--- config.mk ---
export PLATFORM = asap7
export DESIGN_NAME = seg_mux_scheduler
export DESIGN_NICKNAME = d
export VERILOG_FILES = /design/src/rtl/seg_mux_scheduler.sv
export SDC_FILE = /design/constraint.sdc
export NUM_CORES = 1
export LEC_CHECK = 0
export BUFFER_PORTS_ARGS = -buffer_cell BUFx2_ASAP7_75t_R
export CORE_MARGIN = 1
export CORE_UTILIZATION = 33
export CORNER = TC
export DETAILED_ROUTE_END_ITERATION = 8
export PLACE_DENSITY = 0.57
export SLEW_MARGIN = 20
export SYNTH_ARGS = -nofsm -noshare
export SYNTH_HDL_FRONTEND = slang
export SYNTH_SLANG_ARGS = --single-unit
export TNS_END_PERCENT = 10
--- constraint.sdc ---
# times in ps, capacitances in fF
create_clock -name clk -period 593 [get_ports clk]
set_input_delay 29.65 -clock clk [delete_from_list [all_inputs] [get_ports clk]]
set_output_delay 29.65 -clock clk [all_outputs]
set_load 5 [all_outputs]
--- src/rtl/seg_mux_scheduler.sv ---
// seg_mux_scheduler: two-digit anode scan with a blanking gap at the start of each slot
module seg_mux_scheduler #(
    parameter int SLOT_CYCLES  = 24_000,
    parameter int BLANK_CYCLES = 600
) (
    input  logic       clk,
    input  logic       reset,
    input  logic       en,
    input  logic [3:0] s0,
    input  logic [3:0] s1,
    output logic [3:0] num,
    output logic [1:0] an,
    output logic       frame_tick
);
    localparam int CW = $clog2(SLOT_CYCLES);
    localparam logic [CW-1:0] B_LAST = CW'(BLANK_CYCLES - 1);
    localparam logic [CW-1:0] S_LAST = CW'(SLOT_CYCLES - 1);
    typedef enum logic [1:0] {BLANK0, SHOW0, BLANK1, SHOW1} state_t;
    state_t state, state_nx;
    logic [CW-1:0] cnt, cnt_nx;
    logic blank, slot_end;
    always_comb begin
        blank    = state == BLANK0 || state == BLANK1;
        slot_end = cnt == S_LAST;
        state_nx = !en ? BLANK0 :
                   ((blank && cnt == B_LAST) || (!blank && slot_end)) ? state_t'(state + 2'd1) : state;
        cnt_nx   = (!en || (!blank && slot_end)) ? '0 : cnt + 1'b1;
        an       = state == SHOW0 ? 2'b10 : state == SHOW1 ? 2'b01 : 2'b11;
    end
    // num latches the digit value during blanking so it is settled before the anode turns on
    always_ff @(posedge clk) begin
        if (reset) begin
            state      <= BLANK0;
            cnt        <= '0;
            num        <= 4'h0;
            frame_tick <= 1'b0;
        end else begin
            state      <= state_nx;
            cnt        <= cnt_nx;
            num        <= (!en || state == BLANK0) ? s0 : state == BLANK1 ? s1 : num;
            frame_tick <= en && state == SHOW1 && slot_end;
        end
    end
endmodule

==> summary.txt, run 1 <==
LEAKAGE -> 15.2 nW
Post-DP HPWL -> 199 um
Max Used Layer -> M5
Vias per inst -> 5.89
Worst skew pair latency -> 48 ps
Rel. slew slack -> 0.753
Post-DP Area -> 17.5 um2
M3 WL -> 125 um
Die H -> 8.80 um
CP Max Fanout -> 16
Mapped Area -> 15.3 um2
Die X -> 8.80 um
Synth unique cells -> 22
Routed length on M4 -> 17 um
Maximum clock rate -> 3140 MHz
Final Max Slew Viols -> 0
Cell Int Power -> 0.0519 mW
DRT Pass-1 Iters -> 2
# rows -> 24
Fin. Hold Viols -> 0
Port buffer count -> 17
Synthesized instance count -> 116
Post-cts resize count -> 0
Power, Total -> 0.0681 mW
Drt wl/cell -> 1.48 um
Reg-to-reg critical path startpoint -> cnt[0]
Worst-path cell chain -> OR5x1 > OR5x1 > OA211x2 > OA211x2
Ports -> 18
Fin crit share -> 0.538
Yosys top cell by area -> DFFHQNx1
Sequential power share -> 0.652
Hold Crit Depth -> 2
Critical path type -> flip-flop to flip-flop
Global-route wire length before repair -> 433 um
Final setup vio count -> 0
Switch Pwr -> 0.0161 mW
Worst slew pin tran -> 79.0 ps
CTS sink cnt -> 22
Fillers -> 213
Max stage delay on crit path -> 75 ps
Core ar. -> 43.7 um2
Gr ovfl total -> 0
Worst min-delay path startpoint -> en
Final #Nets -> 145
Dominant cells by area after synthesis -> DFFHQNx1 42%, OR3x1 6.3%, OA211x2 6.1%
Post-Layout Cell Count -> 180
Critical Path End Type -> flip-flop
Sw frac -> 0.237
Req. time, crit path -> 644 ps
Gr usage total -> 0.0434
Antenna Nets Post-Route -> 0
Clock transition at path regs -> 37 ps
Avg Inst Size Synth -> 0.132 um2
Post-route cell area -> 17.7 um2
Type of origin of the critical path -> flip-flop
H-tree Lvls -> 1
Global placer's final weighted congestion -> 0.480
Share of cells above drive strength 1 -> 0.348
Status -> finished clean
Initial DRC count -> 38
Synth top area share -> 0.420
Syn. warnings -> 1
Pin count of the biggest net entering global routing -> 17
Setup tns final -> 0 ps
Max clock buf depth -> 2
Critical-path top delay cell -> DFFHQNx1
Clock power frac -> 0.268
Hold path endpoint -> state[1]
Fin crit period -> 319 ps
P per Cell Area -> 3840 mW/mm2
Final core area utilization -> 0.406
Ant. Diodes -> 0
Vias in the first global route -> 1030
Hold crit path type -> primary input to flip-flop
Syn Nets -> 127
Total of max-cap violations -> 0
Die ar. -> 77.5 um2
RSZ-0062 raised after global routing -> false
CP arrival -> 370 ps
Sequential element share of the synthesized area -> 0.420
Number of remaining DRC errors -> 0
Starting Density -> 0.349
Routed M2 length -> 113 um
Reg2reg end -> cnt[11]
Layout area overhead -> 16.2%
R2R depth -> 4
#FFs+latches synth -> 22
TritonCTS Buffers -> 3
Final wirelength -> 266 um
Combinational power share -> 0.080
Clk root buf -> BUFx2
Placed Cells -> 176
CTS tree -> done
Maximum VDD drop -> 0.826 mV
Layout Skew -> 4.15 ps
Total number of vias -> 1061
FF-to-FF setup slack -> 274 ps
routing by layer:
metal	up-vias	track usage
M1	446	-
M2	569	0.0940
M3	36	0.0849
M4	10	0.0198
M5	0	0.0123
M6	0	0
M7	-	0
stage by stage:
stage,setup WS (ps),hold WS [ps]
final,274,2.47
after global routing,268,1.14
after CTS,274,2.03
after detailed placement,276,58.3
after global placement,281,58.7
after floorplan,311,31.7
Yosys cell counts, drive strengths merged:
| cell type | count |
|---|---|
| INV | 11 |
| BUF | 5 |
| OAI21 | 6 |
| OR4 | 4 |
| AND4 | 2 |
| OR3 | 11 |
| AND2 | 4 |
| AO21 | 5 |
| XOR2 | 2 |
| DFFHQN | 22 |
| AND3 | 13 |
| OA211 | 8 |
| NAND2 | 10 |
| OR2 | 4 |
| OA21 | 1 |
| OR5 | 4 |
| AND5 | 2 |
| NOR2 | 2 |
cells by family (layout without fill, tap and decap cells):
logic type	count (synthesis)	after routing	synth area share
flip-flops	22	22	0.420
AND/OR/NAND/NOR	56	56	0.355
XOR/XNOR	2	2	0.0210
buffers and inverters	16	32	0.0611
AO/OA/AOI/OAI	20	20	0.142
cell usage in the layout (no fill, tap or decap):
cell / instances
OA21x2: 1
BUFx2: 21
AND3x2: 6
INVx1: 11
AND2x4: 3
OA211x2: 8
AND5x1: 2
OR4x1: 4
OAI21x1: 6
NOR2x1: 2
DFFHQNx1: 22
AND3x1: 7
AO21x1: 5
OR2x2: 4
AND4x1: 2
AND2x2: 1
OR3x1: 11
NAND2x1: 10
OR5x1: 4
XOR2x2: 2
power by group through the flow:
stage	clock network, mW	registers [mW]	logic, mW
global placement	0	0.0463	0.00533
finish	0.0183	0.0444	0.00543
CTS	0.0185	0.0444	0.00549
detailed placement	0	0.0464	0.00534
global route	0.0195	0.0444	0.00571
floorplan	0	0.0463	0.00353
area by class of cell:
cell class,instances,area [um2],area share
clock buffer,3,0.219,0.0123
inverter,11,0.481,0.0271
multi-input combinational,78,7.92,0.446
sequential,22,6.42,0.362
tap,48,1.40,0.0789
timing repair buffer,18,1.31,0.0740
worst max-delay path by stage:
stage	from	end	slack (ps)	depth (start not counted)
4_1_cts	cnt[0]	cnt[11]	274	4
2_1_floorplan	cnt[0]	cnt[10]	311	6
3_3_place_gp	cnt[0]	cnt[12]	281	4
6_report	cnt[0]	cnt[11]	274	4
5_1_grt	cnt[0]	cnt[12]	268	4
3_5_place_dp	cnt[0]	cnt[11]	276	4
state kept, by name, summed over array words and instances (netlist names):
signal and cells:
state 2, cnt 15, frame_tick 1, num 4
worst max-delay path: cells and delay by family, from the launching register on:
kind	cells	cell delay, ps
AO/OA/AOI/OAI	2	112
AND/OR/NAND/NOR	2	131
flip-flops	1	75
timing repair:
action / CTS / global route
setup buffers: 0 / 0
endpoints found under the hold margin: 1 / 0
hold buffers: 1 / 0
Power figures use the tool's default switching activity.
==> run 2, diff against run 1 <==
- ABC_AREA: not set -> 1
- PLACE_DENSITY: 0.57 -> 0.58
- clock period: 593 -> 260 ps (I/O delays scaled with it)
==> run 2 against run 1 <==
Effect of this change:
- critical path depth up 2
- combinational power grew to 2.9 times the previous value
- first-iteration DRC count is 32% lower
- clock skew is 0.30 ps lower
- largest power group unchanged
- register-to-register slack lost 260 ps
- worst setup slack got worse by 260 ps
- sequential share of layout area fell by 11 points
- non-clock buffer count rose by 21
- power rose by 150%
- largest cell class unchanged
- global-route usage grew 0.25 points
- clock-buffer cell count increased by 1
- final area rose by 41%
==> summary.txt, run 2 <==
Status -> finished clean (unchanged)
Global-route wire length before repair -> 587 um (was 433 um)
Sequential cell area -> 6.42 um2 (unchanged)
Sequential element share of the synthesized area -> 0.316 (was 0.420)
Ports -> 18 (unchanged)
Ant. Diodes -> 0 (unchanged)
Worst skew pair latency -> 49 ps (was 48 ps)
Req. time, crit path -> 295 ps (was 644 ps)
Synth unique cells -> 27 (was 22)
Setup tns final -> 0 ps (unchanged)
H-tree Lvls -> 1 (unchanged)
Fillers -> 310 (was 213)
R2R depth -> 6 (was 4)
Hold path endpoint -> num[0] (was state[1])
RSZ-0062 raised after global routing -> false (unchanged)
Fin. Hold Viols -> 0 (unchanged)
Synth top area share -> 0.316 (was 0.420)
Die H -> 9.85 um (was 8.80 um)
FFs w/ async S/R, synth -> 0 (unchanged)
Share of cells above drive strength 1 -> 0.373 (was 0.348)
Die X -> 9.85 um (was 8.80 um)
Maximum VDD drop -> 1.71 mV (was 0.826 mV)
Max clock buf depth -> 2 (unchanged)
Drt wl/cell -> 1.29 um (was 1.48 um)
Clock power frac -> 0.301 (was 0.268)
FF-to-FF setup slack -> 18 ps (was 274 ps)
Commonest non-fill, non-tap cells in the layout -> 29 x INVx1, 29 x BUFx2, 22 x NAND2x1, 22 x DFFHQNx1, 20 x NOR2x1 (was 22 x DFFHQNx1, 21 x BUFx2, 11 x INVx1, 11 x OR3x1, 10 x NAND2x1)
Layout Skew -> 3.85 ps (was 4.15 ps)
Die ar. -> 96.9 um2 (was 77.5 um2)
Routed M2 length -> 168 um (was 113 um)
# rows -> 28 (was 24)
TritonCTS Buffers -> 3 (unchanged)
Worst slew pin tran -> 58.7 ps (was 79.0 ps)
CP arrival -> 277 ps (was 370 ps)
Fin crit period -> 242 ps (was 319 ps)
Critical-path top delay cell -> DFFHQNx1 (unchanged)
Maximum clock rate -> 4130 MHz (was 3140 MHz)
Clk root buf -> BUFx2 (unchanged)
M3 WL -> 137 um (was 125 um)
Bufs and invs on worst path -> 0 (unchanged)
DRT Pass-1 Iters -> 2 (unchanged)
Reg2reg end -> cnt[12] (was cnt[11])
Sw frac -> 0.245 (was 0.237)
Core ar. -> 58.8 um2 (was 43.7 um2)
Final setup vio count -> 0 (unchanged)
Dominant cells by area after synthesis -> DFFHQNx1 32%, NAND2x1 9.5%, NOR2x1 8.6% (was DFFHQNx1 42%, OR3x1 6.3%, OA211x2 6.1%)
Max FFs per register -> 15 (unchanged)
Global placer's final weighted congestion -> 0.544 (was 0.480)
P per Cell Area -> 6700 mW/mm2 (was 3840 mW/mm2)
Critical Path End Type -> flip-flop (unchanged)
Pin count of the biggest net entering global routing -> 13 (was 17)
Synthesized instance count -> 164 (was 116)
Avg Inst Size Synth -> 0.124 um2 (was 0.132 um2)
Gr usage total -> 0.0459 (was 0.0434)
Hold crit path type -> primary input to flip-flop (unchanged)
Critical path type -> flip-flop to flip-flop (unchanged)
Largest Register -> cnt (unchanged)
Combinational power share -> 0.094 (was 0.080)
Post-DP HPWL -> 270 um (was 199 um)
Mapped Area -> 20.3 um2 (was 15.3 um2)
#FFs+latches synth -> 22 (unchanged)
Largest registers -> cnt x15, num x4, state x2 (unchanged)
Rel. slew slack -> 0.816 (was 0.753)
Hold Crit Depth -> 4 (was 2)
Final core area utilization -> 0.426 (was 0.406)
Crit path top cell by count -> NAND2x2
Initial DRC count -> 26 (was 38)
Count leader, synth -> INVx1 (was DFFHQNx1)
Layout area overhead -> 23.3% (was 16.2%)
Number of remaining DRC errors -> 0 (unchanged)
CTS tree -> done (unchanged)
Max stage delay on crit path -> 70 ps (was 75 ps)
Final wirelength -> 335 um (was 266 um)
Type of origin of the critical path -> flip-flop (unchanged)
Reg-to-reg critical path startpoint -> cnt[2] (was cnt[0])
Dominant synthesized flop cell -> DFFHQNx1 (unchanged)
Routed length on M4 -> 23 um (was 17 um)
Antenna Nets Post-Route -> 0 (unchanged)
Vias in the first global route -> 1320 (was 1030)
Yosys top cell by area -> DFFHQNx1 (unchanged)
CTS sink cnt -> 22 (unchanged)
Fin crit share -> 0.932 (was 0.538)
Worst-path cell chain -> NOR2x1 > NAND2x2 > NOR2x2 > NAND3x2 > NAND2x2 > AOI21x1 (was OR5x1 > OR5x1 > OA211x2 > OA211x2)
Top post-synthesis cells by count -> 29 x INVx1, 22 x DFFHQNx1, 22 x NAND2x1 (was 22 x DFFHQNx1, 11 x INVx1, 11 x OR3x1)
LEAKAGE -> 22.1 nW (was 15.2 nW)
Sequential power share -> 0.604 (was 0.652)
Syn Nets -> 175 (was 127)
Final #Nets -> 216 (was 145)
Switch Pwr -> 0.0411 mW (was 0.0161 mW)
Clock transition at path regs -> 39 ps (was 37 ps)
Worst min-delay path startpoint -> s1[0] (was en)
Final Max Slew Viols -> 0 (unchanged)
Area taken by multi-input logic gates -> 12.2 um2 (was 7.92 um2)
Total number of vias -> 1333 (was 1061)
Total of max-cap violations -> 0 (unchanged)
Syn. warnings -> 1 (unchanged)
Gr ovfl total -> 0 (unchanged)
Port buffer count -> 17 (unchanged)
Starting Density -> 0.345 (was 0.349)
CP Max Fanout -> 8 (was 16)
Delay-heaviest family, CP -> simple AND/OR/NAND/NOR gates (unchanged)
Post-cts resize count -> 0 (unchanged)
Vias per inst -> 5.13 (was 5.89)
Cell Int Power -> 0.127 mW (was 0.0519 mW)
==> run 2: cell types whose count changed after synthesis, moves of 5 or more <==
cell     previous run  this run
NOR2x1              2        20
NAND3x1             0         7
OA21x2              1         7
OA211x2             8         0
OR3x1              11         3
AND2x2              1         6
INVx1              11        29
NAND2x1            10        22
==> run 2: what timing repair did <==
item / CTS / global route
endpoints found under the hold margin: 4 / 0
setup buffers: 0 / 0
hold buffers: 9 / 0
==> run 2: per-stage QoR <==
step	instances	hold WS (ps)	setup slack, ps	area (um2)	power, mW
floorplan	164	11.1	19.2	20.3	0.114
global placement	247	40.7	21.7	24.0	0.120
detailed placement	247	40.3	17.8	24.0	0.120
CTS	260	1.47	16.8	25.0	0.169
global route	260	2.75	8.68	25.0	0.173
finish	260	3.74	17.7	25.0	0.168
==> run 2: layout make-up <==
class	count	area share
clock buffer	4	0.0134
timing repair buffer	39	0.121
sequential	22	0.256
tap	56	0.0652
inverter	31	0.0565
multi-input combinational	108	0.487
==> run 2: per-layer routing <==
layer	share of wire	track usage
M7	0	0
M6	0	0
M5	0.015	0.0117
M4	0.069	0.0146
M3	0.41	0.0785
M2	0.50	0.120
==> run 2: tightest hold or removal path, delay by kind of cell <==
kind | cells | cell delay, ps
compound gates | 1 | 14
buf+inv | 2 | 34
simple gates | 1 | 11
==> run 2: cell families (layout without fill, tap and decap cells) <==
group | count (synthesis) | after routing | share of synthesized area
flip-flops | 22 | 22 | 0.316
AO/OA/AOI/OAI | 21 | 21 | 0.128
AND/OR/NAND/NOR | 82 | 82 | 0.433
XOR/XNOR | 5 | 5 | 0.0395
buffers and inverters | 34 | 74 | 0.0833
==> run 2: power groups by stage <==
| stage | logic (mW) | registers (mW) | clock network (mW) |
|---|---|---|---|
| floorplan | 0.00794 | 0.106 | 0 |
| global placement | 0.0137 | 0.106 | 0 |
| detailed placement | 0.0136 | 0.106 | 0 |
| CTS | 0.0159 | 0.101 | 0.0521 |
| global route | 0.0166 | 0.101 | 0.0550 |
| finish | 0.0158 | 0.101 | 0.0506 |
==> run 2: how the worst max path moves through the flow <==
stage / start / slack [ps] / endpoint / cells past startpoint
6_report: cnt[2] / 18 / cnt[12] / 6
5_1_grt: cnt[2] / 9 / cnt[12] / 6
4_1_cts: cnt[2] / 17 / cnt[12] / 6
3_5_place_dp: cnt[2] / 18 / cnt[7] / 7
3_3_place_gp: cnt[2] / 22 / cnt[4] / 7
2_1_floorplan: cnt[0] / 19 / cnt[4] / 7
==> run 3, diff against run 2 <==
- ABC_AREA: 1 -> not set
- GPL_TIMING_DRIVEN: not set -> 0
- PLACE_DENSITY: 0.58 -> 0.59
==> run 3 against run 2 <==
Effect of this change:
- the run now ends with negative setup slack unresolved
- non-clock buffer count shrank 1
- combinational power grew 3%
- global-route usage barely moved
- power fell by 0.61%
- via count fell by 14%
- fmax decreased by 11%
- clock power shrank 1%
- first-iteration DRC count is 38% lower
- final cell count is 23% lower
==> summary.txt, run 3 (synthesized netlist as in run 1, its figures left out) <==
Status -> finished with violations (was finished clean)
Failing checks -> negative setup slack
CTS sink cnt -> 22 (unchanged)
Max FFs per register -> 15 (unchanged)
Final #Nets -> 165 (was 216)
Total of max-cap violations -> 0 (unchanged)
Worst skew pair latency -> 49 ps (about the same)
Gr usage total -> 0.0455 (was 0.0459)
Die H -> 8.80 um (was 9.85 um)
Req. time, crit path -> 310 ps (was 295 ps)
Global placer's final weighted congestion -> 0.499 (was 0.544)
Commonest non-fill, non-tap cells in the layout -> 26 x BUFx2, 22 x DFFHQNx1, 13 x BUFx3, 11 x INVx1, 11 x OR3x1 (was 29 x INVx1, 29 x BUFx2, 22 x NAND2x1, 22 x DFFHQNx1, 20 x NOR2x1)
Initial DRC count -> 16 (was 26)
Final core area utilization -> 0.449 (was 0.426)
Share of cells above drive strength 1 -> 0.438 (was 0.373)
Worst slew pin tran -> 64.2 ps (was 58.7 ps)
Fin crit period -> 273 ps (was 242 ps)
RSZ-0062 raised after global routing -> true (was false)
Clk root buf -> BUFx2 (unchanged)
Rel. slew slack -> 0.799 (was 0.816)
Ports -> 18 (unchanged)
Post-Layout Cell Count -> 201 (was 260)
Layout area overhead -> 28.8% (was 23.3%)
Clock transition at path regs -> 38 ps (was 39 ps)
Global-route wire length before repair -> 456 um (was 587 um)
Maximum VDD drop -> 1.91 mV (was 1.71 mV)
Maximum clock rate -> 3670 MHz (was 4130 MHz)
Total number of vias -> 1148 (was 1333)
Post-DP HPWL -> 198 um (was 270 um)
Gr ovfl total -> 0 (unchanged)
Starting Density -> 0.349 (was 0.345)
Type of origin of the critical path -> flip-flop (unchanged)
Ant. Diodes -> 0 (unchanged)
LEAKAGE -> 18.9 nW (was 22.1 nW)
Leading cell type in the layout, fill and taps excluded -> BUFx2
Port buffer count -> 17 (unchanged)
Placed Cells -> 181 (was 247)
Final setup vio count -> 16 (was 0)
DRT Pass-1 Iters -> 2 (unchanged)
Final Max Slew Viols -> 0 (unchanged)
Vias in the first global route -> 1077 (was 1320)
Fin crit share -> 1.05 (was 0.932)
CTS tree -> done (unchanged)
H-tree Lvls -> 1 (unchanged)
Largest Register -> cnt (unchanged)
Number of remaining DRC errors -> 0 (unchanged)
Die X -> 8.80 um (was 9.85 um)
Critical path type -> flip-flop to flip-flop (unchanged)
# rows -> 24 (was 28)
TritonCTS Buffers -> 3 (unchanged)
Vias per inst -> 5.71 (was 5.13)
CP arrival -> 323 ps (was 277 ps)
Max clock buf depth -> 2 (unchanged)
Die ar. -> 77.5 um2 (was 96.9 um2)
Hold crit path type -> primary input to flip-flop (unchanged)
Critical Path End Type -> flip-flop (unchanged)
CP Max Fanout -> 7 (was 8)
Drt wl/cell -> 1.42 um (was 1.29 um)
Pin count of the biggest net entering global routing -> 13 (unchanged)
Final wirelength -> 285 um (was 335 um)
Fillers -> 233 (was 310)
Setup ws final -> -12.8 ps (was 17.7 ps)
Largest registers -> cnt x15, num x4, state x2 (unchanged)
P per Cell Area -> 8490 mW/mm2 (was 6700 mW/mm2)
Layout Skew -> 3.68 ps (was 3.85 ps)
Antenna Nets Post-Route -> 0 (unchanged)
Fin. Hold Viols -> 0 (unchanged)
Core ar. -> 43.7 um2 (was 58.8 um2)
==> run 3: cell types whose count changed in the layout (fill, tap and decap cells not counted), sizes merged, moves of 4 or more <==
cell / delta
OA21: -6
OR3: +8
AOI221: -4
AOI21: -4
OR5: +4
INV: -20
NOR3: -4
OR2: +4
NOR2: -22
NAND3: -8
NAND2: -15
OA211: +8
==> run 3: stage by stage <==
stage,cell area (um2),TNS (ps),hold slack [ps],worst slack [ps],power [mW]
CTS,19.0,-173,1.69,-15.7,0.166
global placement,17.9,-305,42.2,-26.1,0.119
global route,19.7,-241,0.163,-16.0,0.171
finish,19.7,-176,1.90,-12.8,0.167
floorplan,15.3,-139,15.1,-12.3,0.114
detailed placement,17.9,-321,41.9,-27.2,0.119
==> run 3: path summary, 6_finish.rpt <==
check / startpoint / to / slack, ps / cells after the start
worst max-delay path: cnt[3] / cnt[10] / -13 / 6
worst min-delay path: en / state[1] / 2 / 3
worst max register to register: cnt[3] / cnt[10] / -13 / 6
worst min register to register: cnt[14] / cnt[14] / 71 / 2
==> run 3: final cells by class <==
| type | instances | area (um2) | share of cell area |
|---|---|---|---|
| well taps | 48 | 1.40 | 0.0712 |
| plain buffers | 5 | 0.452 | 0.0230 |
| clock buffers | 4 | 0.335 | 0.0171 |
| multi-input cells | 78 | 7.92 | 0.403 |
| repair buffers | 33 | 2.65 | 0.135 |
| flip-flops and latches | 22 | 6.42 | 0.326 |
| inverters | 11 | 0.481 | 0.0245 |
==> run 3: report_power, final <==
group	leakage (nW)	internal, mW	switching (mW)	total, mW
Combinational	13.7	0.00853	0.00761	0.0162
Sequential	4.86	0.100	0.000479	0.101
Clock	0.341	0.0189	0.0310	0.0499
Total	18.9	0.128	0.0391	0.167
==> run 3: layer usage <==
| metal | routed length [um] | track usage | part of all wire |
|---|---|---|---|
| M3 | 131 | 0.0870 | 0.46 |
| M2 | 124 | 0.102 | 0.44 |
| M5 | 9 | 0.0185 | 0.032 |
| M4 | 19 | 0.0134 | 0.067 |
| M6 | 0 | 0 | 0 |
| M7 | 0 | 0 | 0 |
==> run 3: timing repair <==
action / in CTS / in global routing
pin swaps: 2 / 9
hold buffers: 3 / 0
cloned: 0 / 1
hold endpoints to repair: 2 / 0
setup endpoints to repair: 16 / 16
setup buffers: 6 / 6
gates resized for setup: 0 / 3
==> run 3: critical path, cell delays in order (launching register included) <==
cell,delay [ps]
DFFHQNx1,60
OR5x1,48
BUFx3,25
OR5x1,51
OA211x2,45
BUFx6f,25
AND2x4,18
